==> config.mk <==
export PLATFORM = ihp-sg13g2
export DESIGN_NAME = uart_rx_cmd_ctrl
export DESIGN_NICKNAME = d
export VERILOG_FILES = /design/src/rtl/uart_rx_cmd_ctrl.sv
export SDC_FILE = /design/constraint.sdc
export NUM_CORES = 1
export LEC_CHECK = 0
export ABC_AREA = 0
export CORE_ASPECT_RATIO = 1.5
export CORE_MARGIN = 20
export CORE_UTILIZATION = 50
export CTS_CLUSTER_SIZE = 4
export DETAILED_ROUTE_END_ITERATION = 10
export DONT_BUFFER_PORTS = 1
export GPL_TIMING_DRIVEN = 0
export HOLD_SLACK_MARGIN = 0.03
export PLACE_DENSITY_LB_ADDON = 0.2
export SETUP_SLACK_MARGIN = 0.1
export SKIP_CTS_REPAIR_TIMING = 1
export SLEW_MARGIN = 25
export SYNTH_ARGS = -nofsm -noshare
export SYNTH_HDL_FRONTEND = slang
export SYNTH_SLANG_ARGS = --single-unit
==> constraint.sdc <==
create_clock -name clk -period 1.95 [get_ports clk]
set_input_delay 0.0975 -clock clk [delete_from_list [all_inputs] [get_ports clk]]
set_output_delay 0.0975 -clock clk [all_outputs]
set_load 0.005 [all_outputs]
==> src/rtl/uart_rx_cmd_ctrl.sv <==
// uart_rx_cmd_ctrl: parses SOF/ADDR/DATA/CHK byte frames from the UART receiver into register writes.
module uart_rx_cmd_ctrl #(
  parameter logic [7:0] SOF_BYTE    = 8'hA5,
  parameter int         TIMEOUT_CYC = 12000,
  parameter int         ADDR_W      = 4
) (
  input  logic              clk,
  input  logic              rstn,
  input  logic              rcv,
  input  logic [7:0]        last,
  output logic              reg_we,
  output logic [ADDR_W-1:0] reg_addr,
  output logic [7:0]        reg_wdata,
  output logic              err_chk,
  output logic              err_tmo,
  output logic              busy,
  output logic [7:0]        frame_cnt
);
  localparam int CW = $clog2(TIMEOUT_CYC + 1);
  typedef enum logic [1:0] {IDLE, ADDR, DATA, CHK} state_t;
  state_t        state;
  logic [7:0]    addr_q, data_q;
  logic [CW-1:0] cnt;
  logic          tmo;
  // a byte arriving in the expiry cycle takes priority over the timeout
  assign tmo  = state != IDLE && !rcv && cnt == CW'(TIMEOUT_CYC - 1);
  assign busy = state != IDLE;
  always_ff @(posedge clk or negedge rstn) begin
    if (!rstn) begin
      state     <= IDLE;
      addr_q    <= '0;
      data_q    <= '0;
      cnt       <= '0;
      reg_we    <= 1'b0;
      reg_addr  <= '0;
      reg_wdata <= '0;
      err_chk   <= 1'b0;
      err_tmo   <= 1'b0;
      frame_cnt <= '0;
    end else begin
      reg_we  <= 1'b0;
      err_chk <= 1'b0;
      err_tmo <= tmo;
      cnt     <= (rcv || state == IDLE || tmo) ? '0 : cnt + 1'b1;
      if (tmo) state <= IDLE;
      else if (rcv) begin
        case (state)
          IDLE: state <= (last == SOF_BYTE) ? ADDR : IDLE;
          ADDR: begin
            addr_q <= last;
            state  <= DATA;
          end
          DATA: begin
            data_q <= last;
            state  <= CHK;
          end
          CHK: begin
            state <= IDLE;
            if (last == (SOF_BYTE ^ addr_q ^ data_q)) begin
              reg_we    <= 1'b1;
              reg_addr  <= addr_q[ADDR_W-1:0];
              reg_wdata <= data_q;
              frame_cnt <= frame_cnt + 1'b1;
            end else err_chk <= 1'b1;
          end
        endcase
      end
    end
  end
endmodule

==> reports/metrics.yaml <==
outcome:
  status: "finished with violations"
  violations: "max-fanout violations"
sta:
  fin_crit_sh_pct: 85.1
  fmax_mhz: 603
  drv_fanout: 1
  hold_violations: 0
  finalSetupViolations: 0
  rsz0062_at_grt: "false"
  finalSetupTns_ns: 0
  finClkSkew_ns: 0.00540
  tightest_slew_ns: 0.386
  slew_violations: 0
  fin_crit_ns: 1.66
  holdWs_ns: 0.0573
  maxSlewHeadroom_pct: 84.6
grt:
  grt_max_degree: 56
  antenna_found_initial: 0
  globalRouteOverflowTotal: 0
  grt_pass1_wl_mm: 11.0
  track_usage_pct: 5.52
  grt_pass1_vias: 1641
logic_synthesis:
  synth_cells: 204
  synth_top_area_share_pct: 59.5
  synth_seq_cells: 55
  synth_top_cells_by_count: "dfrbpq_1 (55), mux2_1 (23), xnor2_1 (21)"
  synth_nets: 215
  yosysWarningCount: 1
  syn_area_per_cell_um2: 22.2
  synth_seq_area_share_pct: 59.5
  ys.flop_type: "dfrbpq_1"
  synth_area_leaders: "dfrbpq_1 (60%), mux2_1 (9.2%), xnor2_1 (6.7%)"
  ys_types: 25
  yosysTopAreaCell: "dfrbpq_1"
  yosysMostFrequentCell: "dfrbpq_1"
  synthesis.area_um2: 4530
power_and_ir_drop:
  max-vdd-ir-drop_uv: 19300
  leakage_nw: 270
  power.density_nw_per_um2: 594
place:
  placed_cells: 207
  hpwl_mm: 5.17
  gp_congestion: 0.496
  portBuffers: 0
drt:
  viasPerCell: 6.97
  routed_wl_mm: 7.14
  drc: 0
  drt-pass1-iter-count: 4
  ant_nets: 0
  drt_first_iter_violations: 80
  dr_total_vias: 1582
  wl_per_cell_um: 31.5
worst_hold_path:
  whs_path_depth: 3
  hold_class: "input port to flip-flop"
die:
  start_util_pct: 51.6
  dieArea_um2: 18400
  io_pins: 35
  rows: 30
  core_area_um2: 8760
  die_w_um: 118
  tap_cells: 0
  die_h_um: 157
clocking:
  cts.clk_slew.worst_paths_ns: 0.05
  tritoncts: "done"
  numClockSinks: 55
  clockBufferDepth: 2
  numCtsBuffers: 9
  clk_latency_ns: 0.23
  htreeDepth: 3
  clockRootBuffer: "buf_4"
setup_path:
  cp_num_cells: 8
  critPathMaxFanout: 8
  worst_setup_path_start_kind: "flip-flop"
  slowest_delay_ns: 0.23
  crit_path_frequent_cell: "xnor2_1"
  critPathArrivalTime_ns: 1.78
  rr_worst_depth: 8
  crit_chain: "xnor2_1, xnor2_1, nand4_1, buf_4, nor3_2, buf_8, buf_1, mux2_1"
  end_kind: "flip-flop"
  cp.buffers_inverters: 3
  path_delay_family: "buffers and inverters"
  critPathKind: "flip-flop to flip-flop"
  slowest_stage: "dfrbpq_1"
  required_ns: 2.07
cells_and_area:
  fill_cells: 456
  n_antenna_cell: 0
  final_nets: 239
  drive_gt1_share_pct: 8.81
  areaGrowthSynthToFinish_pct: 7.74
  instances_no_fill: 227
job:
  drv_cap: 0
cell families after synthesis:
| group | Yosys count | synth area share [%] |
|---|---|---|
| AOI/OAI and AO/OA | 4 | 0.802 |
| xor gates and xnor gates | 38 | 12.2 |
| buffers and inverters | 12 | 2.41 |
| DFF | 55 | 59.5 |
| muxes | 27 | 11.0 |
| and+or+nand+nor | 68 | 14.1 |
state kept, by name, indices dropped and copies added (netlist names):
| signal | count |
|---|---|
| cnt | 14 |
| addr_q | 8 |
| data_q | 8 |
| frame_cnt | 8 |
| reg_wdata | 8 |
| reg_addr | 4 |
| state | 2 |
| err_chk | 1 |
| err_tmo | 1 |
| reg_we | 1 |
cells in the final DEF (no fill, tap or decap), types with 2 or more instances in the layout:
cell type,instances
dfrbpq_1,55
buf_1,5
and2_1,2
o21ai_1,4
mux2_1,23
mux2_2,4
nand3_1,10
nor4_1,7
nand4_1,10
nor3_2,2
nand2b_1,2
nor3_1,4
inv_1,7
xor2_1,17
buf_4,11
nand2_1,8
nor2_1,17
xnor2_1,21
and4_1,2
dlygate4sd3_1,9
path summary, 6_finish.rpt:
check | endpoint | slack, ns | startpoint
max | reg_addr[0]$_DFFE_PN0P_ | 0.29 | data_q[0]$_DFFE_PN0P_
min | state[1]$_DFFE_PN0P_ | 0.06 | rcv
max reg2reg | reg_addr[0]$_DFFE_PN0P_ | 0.29 | data_q[0]$_DFFE_PN0P_
min reg2reg | frame_cnt[7]$_DFFE_PN0P_ | 0.30 | frame_cnt[7]$_DFFE_PN0P_
max in group asynchronous | data_q[1]$_DFFE_PN0P_ | 1.81 | rstn
min in group asynchronous | cnt[2]$_DFF_PN0_ | 0.10 | rstn
layer usage:
metal | global-route usage (%) | wire length, um | up-vias
Metal3 | 7.89 | 2900 | 27
Metal2 | 15.2 | 4120 | 756
Metal5 | 0 | 0 | -
Metal4 | 0 | 118 | 0
Metal1 | - | - | 799
where the power goes:
part / switching, mW / total, mW / internal, mW
logic: 0.264 / 0.560 / 0.296
clock network: 0.224 / 0.396 / 0.172
registers: 0.123 / 1.94 / 1.82
final cells by class:
class                           count  area, um^2  share of cell area, %
Clock buffer                        9         131                   2.68
Multi-Input combinational cell    137        1720                   35.3
Sequential cell                    55        2690                   55.3
Inverter                            6        32.7                  0.670
Buffer                              6        76.2                   1.56
Clock inverter                      1        5.44                  0.112
Timing Repair Buffer               13         214                   4.39
metrics by stage:
step / instance area, um^2 / util (%) / power, mW / setup WS, ns
4_1_cts: 4680 / 53.4 / 2.88 / 0.292
2_1_floorplan: 4530 / - / 2.36 / 0.733
3_3_place_gp: 4530 / 51.6 / 2.46 / 0.561
6_report: 4880 / 55.6 / 2.90 / 0.291
3_5_place_dp: 4550 / 51.9 / 2.49 / 0.305
5_1_grt: 4880 / 55.6 / 3.02 / 0.160
worst reg2reg max path: stages, from the launching register on:
cell	delay [ns]
dfrbpq_1	0.23
xnor2_1	0.12
xnor2_1	0.13
nand4_1	0.17
buf_4	0.14
nor3_2	0.20
buf_8	0.14
buf_1	0.22
mux2_1	0.22
(Power assumes the default switching activity.)
